`src/rtl/temp_alert_controller.sv`:
```
// Over-temperature alert controller: threshold window with hysteresis, a
// consecutive-sample fault queue, a peak-temperature register and a threshold sanity flag.
module temp_alert_controller #(
    parameter int unsigned       FAULT_QUEUE = 4,      // legal 1..15
    parameter logic signed [7:0] PEAK_INIT   = 8'sh80  // -128
) (
    input  logic              clk,
    input  logic              rst,
    input  logic              temp_valid,
    input  logic signed [7:0] temperature,
    input  logic signed [7:0] t_high,
    input  logic signed [7:0] t_low,
    input  logic              peak_clr,
    output logic              alert,
    output logic [1:0]        state,
    output logic [3:0]        fault_cnt,
    output logic signed [7:0] peak_temp,
    output logic              cfg_err
);

    typedef enum logic [1:0] {
        ST_NORMAL     = 2'd0,
        ST_PEND_HIGH  = 2'd1,
        ST_ALERT      = 2'd2,
        ST_PEND_CLEAR = 2'd3
    } state_t;

    localparam logic [3:0] FQ_LIMIT   = 4'(FAULT_QUEUE);
    localparam bit         SINGLE_HIT = (FAULT_QUEUE == 1);

    state_t            state_reg, state_next;
    logic [3:0]        cnt_reg, cnt_next, cnt_inc;
    logic              alert_reg, alert_next;
    logic              cfg_err_reg, cfg_err_next;
    logic signed [7:0] peak_reg, peak_next;
    logic              hi, lo, advance;

    // All operands are declared signed, so these are two's-complement compares.
    assign hi           = (temperature >= t_high);
    assign lo           = (temperature <= t_low);
    assign cfg_err_next = (t_low > t_high);

    // A misconfigured window freezes the qualifier; the registered flag gates it.
    assign advance = temp_valid && !cfg_err_reg;
    assign cnt_inc = cnt_reg + 4'd1;

    always_comb begin
        state_next = state_reg;
        cnt_next   = cnt_reg;
        if (advance) begin
            case (state_reg)
                ST_NORMAL: begin
                    if (hi) begin
                        if (SINGLE_HIT) begin
                            state_next = ST_ALERT;
                            cnt_next   = 4'd0;
                        end else begin
                            state_next = ST_PEND_HIGH;
                            cnt_next   = 4'd1;
                        end
                    end else begin
                        cnt_next = 4'd0;
                    end
                end
                ST_PEND_HIGH: begin
                    if (hi) begin
                        if (cnt_inc == FQ_LIMIT) begin
                            state_next = ST_ALERT;
                            cnt_next   = 4'd0;
                        end else begin
                            cnt_next = cnt_inc;
                        end
                    end else begin
                        state_next = ST_NORMAL;
                        cnt_next   = 4'd0;
                    end
                end
                ST_ALERT: begin
                    if (lo) begin
                        if (SINGLE_HIT) begin
                            state_next = ST_NORMAL;
                            cnt_next   = 4'd0;
                        end else begin
                            state_next = ST_PEND_CLEAR;
                            cnt_next   = 4'd1;
                        end
                    end else begin
                        cnt_next = 4'd0;
                    end
                end
                ST_PEND_CLEAR: begin
                    if (lo) begin
                        if (cnt_inc == FQ_LIMIT) begin
                            state_next = ST_NORMAL;
                            cnt_next   = 4'd0;
                        end else begin
                            cnt_next = cnt_inc;
                        end
                    end else begin
                        state_next = ST_ALERT;
                        cnt_next   = 4'd0;
                    end
                end
                default: begin
                    state_next = ST_NORMAL;
                    cnt_next   = 4'd0;
                end
            endcase
        end
    end

    assign alert_next = (state_next == ST_ALERT) || (state_next == ST_PEND_CLEAR);

    // A clear coincident with a sample restarts tracking from that sample.
    always_comb begin
        peak_next = peak_reg;
        if (peak_clr) begin
            peak_next = temp_valid ? temperature : PEAK_INIT;
        end else if (temp_valid && (temperature > peak_reg)) begin
            peak_next = temperature;
        end
    end

    always_ff @(posedge clk or posedge rst) begin
        if (rst) begin
            state_reg   <= ST_NORMAL;
            cnt_reg     <= 4'd0;
            alert_reg   <= 1'b0;
            cfg_err_reg <= 1'b0;
            peak_reg    <= PEAK_INIT;
        end else begin
            state_reg   <= state_next;
            cnt_reg     <= cnt_next;
            alert_reg   <= alert_next;
            cfg_err_reg <= cfg_err_next;
            peak_reg    <= peak_next;
        end
    end

    assign alert     = alert_reg;
    assign state     = state_reg;
    assign fault_cnt = cnt_reg;
    assign peak_temp = peak_reg;
    assign cfg_err   = cfg_err_reg;

endmodule

```
`config.mk`:
```
export PLATFORM = asap7
export DESIGN_NAME = temp_alert_controller
export DESIGN_NICKNAME = d
export VERILOG_FILES = /design/src/rtl/temp_alert_controller.sv
export SDC_FILE = /design/constraint.sdc
export NUM_CORES = 1
export LEC_CHECK = 0
export ABC_AREA = 1
export BUFFER_PORTS_ARGS = -buffer_cell BUFx2_ASAP7_75t_R
export CORE_MARGIN = 1
export CORE_UTILIZATION = 40
export CORNER = BC
export CTS_CLUSTER_SIZE = 40
export DETAILED_ROUTE_END_ITERATION = 8
export PLACE_DENSITY = 0.68
export SLEW_MARGIN = 20
export SYNTH_ARGS = -nofsm -noshare
export SYNTH_HDL_FRONTEND = slang
export SYNTH_SLANG_ARGS = --single-unit
```
`constraint.sdc`:
```
# times in ps, capacitances in fF
create_clock -name clk -period 410 [get_ports clk]
set_clock_uncertainty 10 [all_clocks]
set_input_delay 20.5 -clock clk [delete_from_list [all_inputs] [get_ports clk]]
set_output_delay 20.5 -clock clk [all_outputs]
set_load 2 [all_outputs]
```
Yosys cells after proc, flatten, opt, wreduce, memory -nomap -nowiden

Cells that the tools add are included.

Input port bits: 28
Register bits after elaboration: 16
Logic and storage cells: 39

$add $sub $neg: 1
Muxes and demuxes: 17
Reduce and logical (&&, ||, !) cells: 6
Equal/unequal tests: 6
Order comparisons: 4

Operator list:

| operator                                            | count |
|---|---|
| two-way mux 8 bit                                   | 3 |
| > comparator 8 bit                                  | 2 |
| one-hot mux 4 bit (4 select lines)                  | 1 |
| two-way mux 2 bit                                   | 7 |
| two-way mux 4 bit                                   | 3 |
| equality test 2 bit, second input constant          | 4 |
| >= comparator 8 bit                                 | 1 |
| <= comparator 8 bit                                 | 1 |
| one-hot mux 2 bit (4 select lines)                  | 1 |
| adder 4 x 1 -> 4 bit, second input constant         | 1 |
| equality test 4 x 3 -> 1 bit, second input constant | 1 |
| equality test 2 x 1 -> 1 bit, second input constant | 1 |
| logical AND 1 bit                                   | 2 |
| logical NOT 2 bit                                   | 1 |
| two-way mux 1 bit                                   | 2 |
| nonzero test 2 bit                                  | 1 |
| logical NOT 1 bit                                   | 1 |
| logical OR 1 bit                                    | 1 |

Logic depth before layout (Yosys ltp)

Gate-level depths: netlist of run 1.

Depth in word-level cells: 8
Mapped depth: 9
Depth with buffers taken out: 9

Least setup slack after synthesis of run 1

OpenSTA, ideal clock, no wires.

Path kind: register to register
Start point: reg peak_reg[1], in the netlist peak_temp[1]
End point: reg peak_reg[1], in the netlist peak_temp[1]
Setup slack: 219.2 ps
Library setup time: 15.4 ps
Path buffers: 1
Data arrival time: 165.4 ps
Cell stages (with the launch flop): 10
Path through: DFFASRHQNx1 NOR2x1 OAI21x1 AOI21x1 OAI21x1 AOI21x1 OAI21x1 BUFx6f NAND2x2 OAI21x1

Longest elaborated chain between the ends: 3

Ends and longest elaborated chain:

| item                                | line | text |
|---|---|---|
| start, declared                     | 35   | `logic signed [7:0] peak_reg, peak_next;` |
| start signal, assigned              | 136  | `peak_reg <= peak_next;` |
| > comparator 8 bit                  | 119  | `end else if (temp_valid && (temperature > peak_reg)) begin` |
| logical AND 1 bit                   | 119  |  |
| nonzero test 2 bit (no source line) | -    |  |

No other way between the ends.
A chain may end at the register's enable or synchronous reset.

Worst setup path in the final report of run 1

Start point: reg peak_reg[1], in the netlist peak_temp[1]
End point: reg peak_reg[5], in the netlist peak_temp[5]

The elaborated chain is that of the path after synthesis.

==> results of run 1 <==
[cells in the final DEF (no fill, tap or decap)]
master / n
BUFx12: 1
XNOR2x1: 2
OA211x2: 1
INVx1: 36
AO22x1: 5
AND3x1: 3
TIEHIx1: 15
OAI22x1: 2
NOR2x1: 19
XNOR2x2: 7
INVx2: 6
AOI22x1: 4
AO21x1: 5
XOR2x2: 3
NAND2x1: 19
NOR2x2: 1
AND2x2: 4
MAJx2: 4
OR2x2: 1
DFFASRHQNx1: 15
BUFx2: 50
NAND2x2: 4
OAI21x1: 20
AO22x2: 1
NAND3x1: 1
AOI21x1: 14
OA21x2: 8
[through the flow]
stage | utilization, % | hold WS, ps | instances | area, um^2 | setup slack, ps
6_report | 51.8 | 2.43 | 305 | 28.1 | 188
5_1_grt | 51.8 | 2.18 | 305 | 28.1 | 180
4_1_cts | 51.8 | 2.19 | 305 | 28.1 | 188
3_5_place_dp | 50.4 | 25.1 | 297 | 27.4 | 193
3_3_place_gp | 50.4 | 25.3 | 297 | 27.4 | 196
2_1_floorplan | - | 6.59 | 206 | 23.3 | 219
[layer usage]
metal / global-route usage (%) / share of wire [%] / vias to the layer above
M5: 1.68 / 3.9 / 0
M3: 12.2 / 47 / 87
M7: 0 / 0 / -
M2: 13.7 / 39 / 916
M1: - / - / 707
M4: 1.84 / 9.2 / 25
M6: 0 / 0 / 0
[power breakdown]
group          leakage, nW  switching, mW  internal, mW  total, mW
clock network        0.359         0.0194        0.0263     0.0457
registers             1.69         0.0132        0.0561     0.0693
logic                 12.2         0.0619        0.0475      0.109
[area by class of cell]
| class | count | area [um^2] | area share, % |
|---|---|---|---|
| Inverter | 42 | 1.92 | 6.84 |
| Multi-Input combinational cell | 128 | 14.4 | 51.2 |
| Clock buffer | 4 | 0.452 | 1.61 |
| Tie cell | 15 | 0.656 | 2.33 |
| Timing Repair Buffer | 47 | 3.43 | 12.2 |
| Sequential cell | 15 | 5.69 | 20.2 |
| Tap cell | 54 | 1.57 | 5.60 |
[critical path, delay by kind of cell (launching register included)]
| family | cells | cell delay, ps |
|---|---|---|
| AO/OA/AOI/OAI | 6 | 107 |
| flip-flops | 1 | 55 |
| AND/OR/NAND/NOR | 2 | 31 |
[final timing paths]
check | from | endpoint | slack (ps) | cells past startpoint
max in group asynchronous | rst | peak_temp[7]$_DFFE_PP1P_ | 338 | 3
min in group asynchronous | rst | fault_cnt[1]$_DFFE_PP0P_ | 8 | 3
worst min-delay path | temperature[0] | peak_temp[0]$_DFFE_PP0P_ | 2 | 4
worst max register to register | peak_temp[1]$_DFFE_PP0P_ | peak_temp[5]$_DFFE_PP0P_ | 188 | 8
worst min register to register | peak_temp[7]$_DFFE_PP1P_ | peak_temp[7]$_DFFE_PP1P_ | 31 | 1
worst max-delay path | peak_temp[1]$_DFFE_PP0P_ | peak_temp[5]$_DFFE_PP0P_ | 188 | 8
[what timing repair did]
action | 4_1_cts | 5_1_grt
hold buffers | 4 | 0
endpoints found under the setup margin | 0 | 0
endpoints found under the hold margin | 10 | 0
[cells by family after synthesis]
group / after synthesis / share of synthesized area, %
buf+inv: 48 / 11.1
compound gates: 60 / 31.0
other cells: 1 / 0.193
flops: 15 / 25.1
fa+ha+maj: 4 / 2.32
simple gates: 52 / 21.7
xor+xnor: 12 / 8.62
==> impl_results.rst, run 1 <==
.. list-table::
   :header-rows: 1

   * - Metric
     - Value
   * - Outcome
     - complete, no violations
   * - Setup fix buffers added after clock tree synthesis
     - 0
   * - Startpoint Class
     - register
   * - Ordered list of cells on the worst path
     - NOR2x1, OAI21x1, AOI21x1, OAI21x1, AOI21x1, OAI21x1, NAND2x1, OAI21x1
   * - Total CTS buffers
     - 3
   * - Power after layout
     - 224 uW
   * - Final hold viol count
     - 0
   * - Critical path's largest stage delay
     - 60 ps
   * - Clock Latency Late Sink
     - 33 ps
   * - Post-route minimum period
     - 222 ps
   * - WP data arrival
     - 231 ps
   * - Max-slew headroom
     - 58.7%
   * - Number of placement rows
     - 27
   * - Final Max Slew Viols
     - 0
   * - Layout area overhead
     - 24.1%
   * - Share of post-route cells with drive strength above 1
     - 36.3%
   * - Routed wire length
     - 436 um
   * - DRT Pass-1 Iters
     - 2
   * - Clock tree from TritonCTS
     - done
   * - Clock transition at the registers of the reported paths
     - 23 ps
   * - RD Place Congestion
     - 0.543
   * - Max Clock Freq
     - 4500 MHz
   * - CTS-repair resized insts
     - 0
   * - Total Negative Setup Slacks
     - 0 ps
   * - Routed wl M3
     - 206 um
   * - Fillers
     - 321
   * - Routed length on M2
     - 170 um
   * - Vias
     - 1735
   * - Mean area per synthesized cell
     - 0.118 um^2
   * - Post-synthesis register bit count
     - 15
   * - Distinct cell type count after synthesis
     - 28
   * - M4 routed wirelength
     - 40 um
   * - Sink Count
     - 15
   * - Cell count after synthesis
     - 192
   * - Detailed router's first-iteration violation count
     - 14
   * - Data required time at the worst endpoint
     - 419 ps
   * - Number of global-route vias before repair
     - 1710
   * - Starting density of the core
     - 41.7%
   * - Critical path fanouts, max
     - 16
   * - Final clock period utilization by the worst path
     - 54.3%
   * - Count of synthesis-stage warnings from yosys
     - 1
   * - Type of the most critical hold path
     - input port to register
   * - Endpoint type of the worst setup path
     - register
   * - Core outline area
     - 54.3 um^2
   * - Global Route Usage Sum
     - 6.07%
   * - Slowest CP cell
     - OAI21x1
   * - Main area contributors after synthesis
     - DFFASRHQNx1 (25%), OAI21x1 (10%), NAND2x1 (7.3%), NOR2x1 (7.3%), AOI21x1 (7.2%)
   * - Overall die area
     - 90.7 um^2
   * - Total congestion overflow
     - 0
   * - Y dimension of the die
     - 9.53 um
   * - Sequential fraction of the synthesis area
     - 25.1%
   * - Max FFs per register
     - 8
   * - Number of nets with antenna violations after routing
     - 0
   * - Unrepaired setup endpoints after global routing
     - no
   * - Power density over the cells
     - 7980 nW/um^2
   * - Number of nets in the final layout
     - 280
   * - Largest net degree at the start of global routing
     - 17
   * - Clk Tree Root Cell
     - BUFx2
   * - Prevailing post-synth register cell
     - DFFASRHQNx1
   * - H-tree depth
     - 1
   * - Total half-perimeter wirelength after legalization and detailed placement
     - 369 um
   * - Final setup violation count
     - 0
   * - Wire per inst
     - 1.43 um
   * - Die W
     - 9.53 um
   * - DR vias/cell
     - 5.69
   * - Num ports
     - 44
   * - Worst ir drop on vdd
     - 0.00156 V
   * - Synth top cells by count
     - INVx1 (36), OAI21x1 (20), NAND2x1 (19), NOR2x1 (19), DFFASRHQNx1 (15)
   * - Share of flip-flops with an asynchronous set or reset after synthesis
     - 100%
   * - Cell accounting for the most synthesized area
     - DFFASRHQNx1
   * - Number of max-cap violations
     - 0
   * - Buffer levels on the longest clock path
     - 2
   * - Number of port buffers
     - 43
   * - Post-synthesis cell area
     - 22.7 um^2
   * - Area fraction of the dominant cell type after synthesis
     - 25.1%
   * - Leakage Power
     - 14.3 nW
   * - DRC violation count after routing
     - 0
   * - Most used cell, CP
     - OAI21x1
   * - Count of antenna diodes in the layout
     - 0
   * - Kind of critical path
     - register to register
   * - First-pass GRT wire length
     - 712 um
   * - Transition time at the pin with the least slew margin
     - 132 ps
   * - Cell with the most instances after synthesis
     - INVx1
Power figures use the tool's default switching activity.
==> run 2: changes to the inputs <==
clock period = 210 ps   (was 410 ps; I/O delays follow)
==> impl_results.rst, run 2 (synthesis gave the netlist of run 1 again) <==
.. list-table::
   :header-rows: 1

   * - Metric
     - Value
   * - Outcome
     - complete, no violations
   * - Number of max-cap violations
     - 0 (unchanged)
   * - Minimum setup slack in the final design
     - 21.9 ps (-166 ps)
   * - Data required time at the worst endpoint
     - 219 ps (-199 ps)
   * - Num ports
     - 44 (unchanged)
   * - Transition time at the pin with the least slew margin
     - 99.5 ps (-32.8 ps)
   * - Dpl cells
     - 299 (+0.67%)
   * - Register share of total power
     - 32.4% (+1.5 points)
   * - Hold_sp
     - temperature[4]
   * - Placed cell area
     - 27.6 um^2 (+0.64%)
   * - Post-route cell area
     - 28.9 um^2 (+2.7%)
   * - Final clock period utilization by the worst path
     - 89.6% (+35 points)
   * - Power after layout
     - 418 uW (+86%)
   * - Fillers
     - 345 (+7.5%)
   * - Total CTS buffers
     - 3 (unchanged)
   * - Post-route core utilization
     - 53.2% (+1.4 points)
   * - Sink Count
     - 15 (unchanged)
   * - Leakage Power
     - 14.7 nW (+3.1%)
   * - Share of post-route cells with drive strength above 1
     - 39.2% (+2.9 points)
   * - Y dimension of the die
     - 9.53 um (unchanged)
   * - Max FFs per register
     - 8 (unchanged)
   * - Largest net degree at the start of global routing
     - 16 (-1)
   * - Total Negative Setup Slacks
     - 0 ps (unchanged)
   * - Number of placement rows
     - 27 (unchanged)
   * - Number of global-route vias before repair
     - 1742 (+1.9%)
   * - Unrepaired setup endpoints after global routing
     - no
   * - Total half-perimeter wirelength after legalization and detailed placement
     - 365 um (-1.0%)
   * - Endpoint type of the worst setup path
     - register
   * - DRT Pass-1 Iters
     - 3 (+1)
   * - Max-slew headroom
     - 68.9% (+10 points)
   * - Family with the most delay on the worst path
     - compound AO/OA/AOI/OAI gates
   * - Routed wire length
     - 429 um (-1.6%)
   * - Wire per inst
     - 1.35 um (-5.3%)
   * - Final Non-Filler Cells
     - 317 (+3.9%)
   * - Final hold viol count
     - 0 (unchanged)
   * - Count of antenna diodes in the layout
     - 0 (unchanged)
   * - Multi-input logic area
     - 14.4 um^2 (unchanged)
   * - Number of nets with antenna violations after routing
     - 0 (unchanged)
   * - Slowest CP cell
     - DFFASRHQNx1
   * - Most used cell, CP
     - OAI21x1
   * - Critical path fanouts, max
     - 8 (-8)
   * - Number of buffer and inverter instances along the worst setup path
     - 1 (+1)
   * - Combinational share of power
     - 52.6% (+3.8 points)
   * - Max Clock Freq
     - 5320 MHz (+18%)
   * - Clk Tree Root Cell
     - BUFx2
   * - Ordered list of cells on the worst path
     - NOR2x1, OAI21x1, AOI21x1, OAI21x1, AOI21x1, OAI21x1, BUFx3, NAND2x1, OAI21x1
   * - Total area of sequential cells
     - 5.69 um^2 (unchanged)
   * - Core outline area
     - 54.3 um^2 (unchanged)
   * - Critical path launch point
     - peak_temp[1]$_DFFE_PP0P_
   * - Worst ir drop on vdd
     - 0.00301 V (+93%)
   * - Reg-to-reg startpoint
     - peak_temp[1]$_DFFE_PP0P_
   * - Final Max Slew Viols
     - 0 (unchanged)
   * - Worst setup timing slack at the placement stage
     - 26.7 ps (-166 ps)
   * - Clock tree from TritonCTS
     - done
   * - Power density over the cells
     - 14500 nW/um^2 (+81%)
   * - Global Route Usage Sum
     - 6.05% (-0.022 points)
   * - H-tree depth
     - 1 (unchanged)
   * - Post-route minimum period
     - 188 ps (-34.3 ps)
   * - Switching pwr
     - 188 uW (+99%)
   * - WP data arrival
     - 197 ps (-34 ps)
   * - Startpoint Class
     - register
   * - RD Place Congestion
     - 0.549 (+1.2%)
   * - Proportion of total power due to net switching
     - 45.1% (+3.0 points)
   * - CTS-repair resized insts
     - 0 (unchanged)
   * - DR vias/cell
     - 5.59 (-1.8%)
   * - Internal
     - 230 uW (+77%)
   * - First-pass GRT wire length
     - 719 um (+0.98%)
   * - Clock Latency Late Sink
     - 33 ps (about the same)
   * - Power share of the clock group
     - 15.0% (-5.4 points)
   * - Number of nets in the final layout
     - 292 (+4.3%)
   * - Most common cell after layout, fill and taps aside
     - BUFx2
   * - Kind of critical path
     - register to register
   * - Die W
     - 9.53 um (unchanged)
   * - Starting density of the core
     - 41.7% (unchanged)
   * - Number of port buffers
     - 43 (unchanged)
   * - Layout area overhead
     - 27.5%
   * - Vias
     - 1771 (+2.1%)
   * - Overall die area
     - 90.7 um^2 (unchanged)
   * - Type of the most critical hold path
     - input port to register
   * - Total congestion overflow
     - 0 (unchanged)
   * - Critical path's largest stage delay
     - 56 ps (-4 ps)
   * - Clock transition at the registers of the reported paths
     - 23 ps (about the same)
   * - Detailed router's first-iteration violation count
     - 25 (+11)
   * - Leading cell types in the layout, fill and taps excluded
     - BUFx2 (60), INVx1 (36), OAI21x1 (20)
   * - Final setup violation count
     - 0 (unchanged)
   * - Worst Hold Slack
     - 1.83 ps (-0.605 ps)
   * - DRC violation count after routing
     - 0 (unchanged)
   * - Buffer levels on the longest clock path
     - 2 (unchanged)
run 2: changes by cell type in the layout (fill, tap and decap cells not counted):
cell and delta:
INVx4 +1, BUFx12 -1, BUFx3 +2, BUFx2 +10
run 2: path summary, 6_finish.rpt:
check                                      endpoint  slack [ps]  cells past startpoint
max                        peak_temp[2]$_DFFE_PP0P_          22                      9
min                        peak_temp[4]$_DFFE_PP0P_           2                      4
max reg2reg                peak_temp[2]$_DFFE_PP0P_          22                      9
min reg2reg                peak_temp[7]$_DFFE_PP1P_          32                      1
max in group asynchronous  peak_temp[7]$_DFFE_PP1P_         137                      4
min in group asynchronous  fault_cnt[1]$_DFFE_PP0P_           9                      4
run 2: final cells by class:
class                      instances  share of cell area (%)
clock buffer                       3                   0.757
sequential                        15                    19.7
tie                               15                    2.27
inverter                          42                    6.66
tap                               54                    5.45
timing repair buffer              59                    15.0
clock inverter                     1                   0.303
multi-input combinational        128                    49.9
run 2: power by group through the flow:
stage	clock (mW)	sequential (mW)	combinational, mW
5_1_grt	0.0662	0.138	0.231
4_1_cts	0.0635	0.136	0.222
3_3_place_gp	0	0.139	0.213
6_report	0.0626	0.136	0.220
3_5_place_dp	0	0.139	0.215
2_1_floorplan	0	0.135	0.164
run 2: what timing repair did:
item                      CTS  global route
setup buffers               0             0
hold buffers               14             0
hold endpoints to repair   20             0
run 2: layer usage:
layer,up-vias,track usage (%),wire length (um)
M7,-,0,0
M6,0,0,0
M5,0,1.78,19
M4,25,2.11,37
M3,83,11.6,193
M2,931,14.0,179
M1,732,-,-
run 2: worst min-delay path, cell delays in order:
cell and delay [ps]:
BUFx2 17, OA21x2 15, NAND2x1 8, OAI21x1 6
==> run 3: changes to the inputs <==
BUFFER_PORTS_ARGS = not set   (was -buffer_cell BUFx2_ASAP7_75t_R)
DONT_BUFFER_PORTS = 1   (was not set)
GPL_ROUTABILITY_DRIVEN = 0   (was not set)
MAX_ROUTING_LAYER = M5   (was not set)
PLACE_DENSITY = 0.61   (was 0.68)
==> impl_results.rst, run 3 (synthesis gave the netlist of run 1 again) <==
.. list-table::
   :header-rows: 1

   * - Metric
     - Value
   * - Number of max-cap violations
     - 0 (unchanged)
   * - Num ports
     - 44 (unchanged)
   * - Type of the most critical hold path
     - input port to register
   * - Worst ir drop on vdd
     - 0.00390 V (+30%)
   * - Number of placement rows
     - 27 (unchanged)
   * - Data required time at the worst endpoint
     - 221 ps (about the same)
   * - Worst hold path stage count
     - 3 (-1)
   * - Y dimension of the die
     - 9.53 um (unchanged)
   * - Starting density of the core
     - 41.7% (unchanged)
   * - Leading cell types in the layout, fill and taps excluded
     - BUFx2 (45), INVx1 (36), OAI21x1 (20)
   * - Startpoint Class
     - register
   * - M2 GRT Util
     - 13.1% (-0.86 points)
   * - Total CTS buffers
     - 3 (unchanged)
   * - Max-slew headroom
     - 84.9% (+16 points)
   * - Total Negative Setup Slacks
     - 0 ps (unchanged)
   * - DRC violation count after routing
     - 0 (unchanged)
   * - Endpoint type of the worst setup path
     - register
   * - Clk Tree Root Cell
     - BUFx2
   * - GR M3 Demand/Resource
     - 14.2% (+2.6 points)
   * - Clock Latency Late Sink
     - 33 ps (about the same)
   * - Outcome
     - finished with violations
   * - M4 usage in global routing
     - 3.17% (+1.1 points)
   * - Number of port buffers
     - 0 (-100%)
   * - DRT Pass-1 Iters
     - 2 (-1)
   * - Worst Hold Slack
     - -0.0966 ps (-1.93 ps)
   * - Family with the most delay on the worst path
     - compound AO/OA/AOI/OAI gates
   * - DR vias/cell
     - 5.79 (+3.7%)
   * - Most used cell, CP
     - OAI21x1
   * - Placed cell area
     - 24.4 um^2 (-11%)
   * - First-pass GRT wire length
     - 764 um (+6.3%)
   * - Critical path's largest stage delay
     - 55 ps (about the same)
   * - Hold_sp
     - temp_valid
   * - Ordered list of cells on the worst path
     - NOR2x1, OAI21x1, AOI21x1, OAI21x1, AOI21x1, OAI21x1, BUFx6f, NAND2x1, BUFx2, OAI21x1, BUFx2
   * - Number of buffer and inverter instances along the worst setup path
     - 3 (+2)
   * - Number of nets with antenna violations after routing
     - 0 (unchanged)
   * - Final setup violation count
     - 0 (unchanged)
   * - Sink Count
     - 15 (unchanged)
   * - Count of antenna diodes in the layout
     - 0 (unchanged)
   * - Critical path fanouts, max
     - 7 (-1)
   * - Number of nets in the final layout
     - 278 (-4.8%)
   * - Layout area overhead
     - 23.9%
   * - Post-route cell area
     - 28.1 um^2 (-2.8%)
   * - Final Max Slew Viols
     - 0 (unchanged)
   * - Detailed router's first-iteration violation count
     - 33 (+32%)
   * - Share of post-route cells with drive strength above 1
     - 35.7% (-3.4 points)
   * - Clock tree from TritonCTS
     - done
   * - Die W
     - 9.53 um (unchanged)
   * - Total half-perimeter wirelength after legalization and detailed placement
     - 359 um (-1.5%)
   * - Wire per inst
     - 1.56 um (+15%)
   * - Routed wire length
     - 473 um (+10%)
   * - Number of global-route vias before repair
     - 1692 (-2.9%)
   * - WP data arrival
     - 215 ps (+17 ps)
   * - Total stage count of the critical path
     - 11 (+2)
   * - Count of cells along the worst register-to-register path
     - 11 (+2)
   * - Power density over the cells
     - 15000 nW/um^2 (+3.5%)
   * - Leakage Power
     - 14.4 nW (-2.2%)
   * - Kind of critical path
     - register to register
   * - Most common cell after layout, fill and taps aside
     - BUFx2
   * - Largest net degree at the start of global routing
     - 15 (-1)
   * - Post-route minimum period
     - 204 ps (+15.7 ps)
   * - Final hold viol count
     - 1 (+1)
   * - Overall die area
     - 90.7 um^2 (unchanged)
   * - Clock transition at the registers of the reported paths
     - 23 ps (about the same)
   * - Hold Path Sink
     - fault_cnt[1]$_DFFE_PP0P_
   * - Slowest CP cell
     - DFFASRHQNx1
   * - Final clock period utilization by the worst path
     - 97.1% (+7.5 points)
   * - Total congestion overflow
     - 0 (unchanged)
   * - H-tree depth
     - 1 (unchanged)
   * - Buffer levels on the longest clock path
     - 2 (unchanged)
   * - Reg-to-reg startpoint
     - peak_temp[1]$_DFFE_PP0P_
   * - Grt peak-use layer
     - M3
   * - Max Clock Freq
     - 4910 MHz (-7.7%)
   * - Violations in the final reports
     - hold timing
   * - Global Route Usage Sum
     - 8.70% (+2.7 points)
   * - Register-to-register setup slack
     - 6 ps (-16 ps)
   * - Vias
     - 1755 (-0.90%)
   * - Capture point of the worst reg-to-reg path
     - peak_temp[6]$_DFFE_PP0P_
   * - Core outline area
     - 54.3 um^2 (unchanged)
   * - Max FFs per register
     - 8 (unchanged)
   * - Transition time at the pin with the least slew margin
     - 48.2 ps (-51.2 ps)
==> run 3: changes by cell type in the layout (fill, tap and decap cells not counted) <==
cell    change
BUFx2      -15
INVx4       -1
BUFx12      +1
BUFx6f      +1
==> run 3: stage by stage <==
stage                     total power, mW  worst slack [ps]  utilization (%)  instances  hold slack [ps]
after floorplan                     0.300              19.2                -        206            -3.41
after global placement              0.306              26.7             45.0        256           -0.560
after detailed placement            0.306              24.6             45.0        256           -0.976
after CTS                           0.420              2.12             51.4        302            0.581
after global routing                0.436           -0.0161             51.7        303             1.29
final                               0.421              6.17             51.7        303          -0.0966
==> run 3: repair_timing <==
| action | 4_1_cts | 5_1_grt |
|---|---|---|
| hold endpoints to repair | 30 | 0 |
| hold buffers | 42 | 0 |
| endpoints found under the setup margin | 0 | 3 |
| resized for setup | 0 | 1 |
| setup buffers | 0 | 1 |
==> run 3: power by group <==
part           internal, mW  total, mW  switching [mW]  leakage, nW
Clock                0.0514     0.0911          0.0397        0.359
Combinational        0.0864      0.194           0.108         12.4
Sequential            0.110      0.135          0.0258         1.69
Total                 0.247      0.421           0.174         14.4
==> run 3: how the worst max path moves through the flow <==
stage / endpoint / from / slack [ps]
after detailed placement: peak_temp[3]$_DFFE_PP0P_ / peak_temp[1]$_DFFE_PP0P_ / 25
after global routing: peak_temp[6]$_DFFE_PP0P_ / peak_temp[1]$_DFFE_PP0P_ / -0.02
after global placement: peak_temp[3]$_DFFE_PP0P_ / peak_temp[1]$_DFFE_PP0P_ / 27
after floorplan: peak_temp[1]$_DFFE_PP0P_ / peak_temp[1]$_DFFE_PP0P_ / 19
final: peak_temp[6]$_DFFE_PP0P_ / peak_temp[1]$_DFFE_PP0P_ / 6
after CTS: peak_temp[6]$_DFFE_PP0P_ / peak_temp[1]$_DFFE_PP0P_ / 2
==> run 3: per-layer routing <==
| layer | part of all wire, % | wire (um) | up-vias |
|---|---|---|---|
| M1 | - | - | 702 |
| M2 | 35 | 165 | 924 |
| M3 | 48 | 227 | 97 |
| M4 | 9.7 | 46 | 32 |
| M5 | 7.2 | 34 | 0 |
| M6 | 0 | 0 | 0 |
| M7 | 0 | 0 | - |
==> run 3: final cells by class <==
type                    instances  area [um^2]
clock buffers                   4        0.452
tie cells                      15        0.656
repair buffers                 45         3.38
well taps                      54         1.57
inverters                      42         1.92
multi-input cells             128         14.4
fillers                       350         26.2
flip-flops and latches         15         5.69
==> run 3: tightest hold or removal path: cells and delay by family <==
family	cells	cell delay, ps
simple gates	1	25
buf+inv	1	10
compound gates	1	10
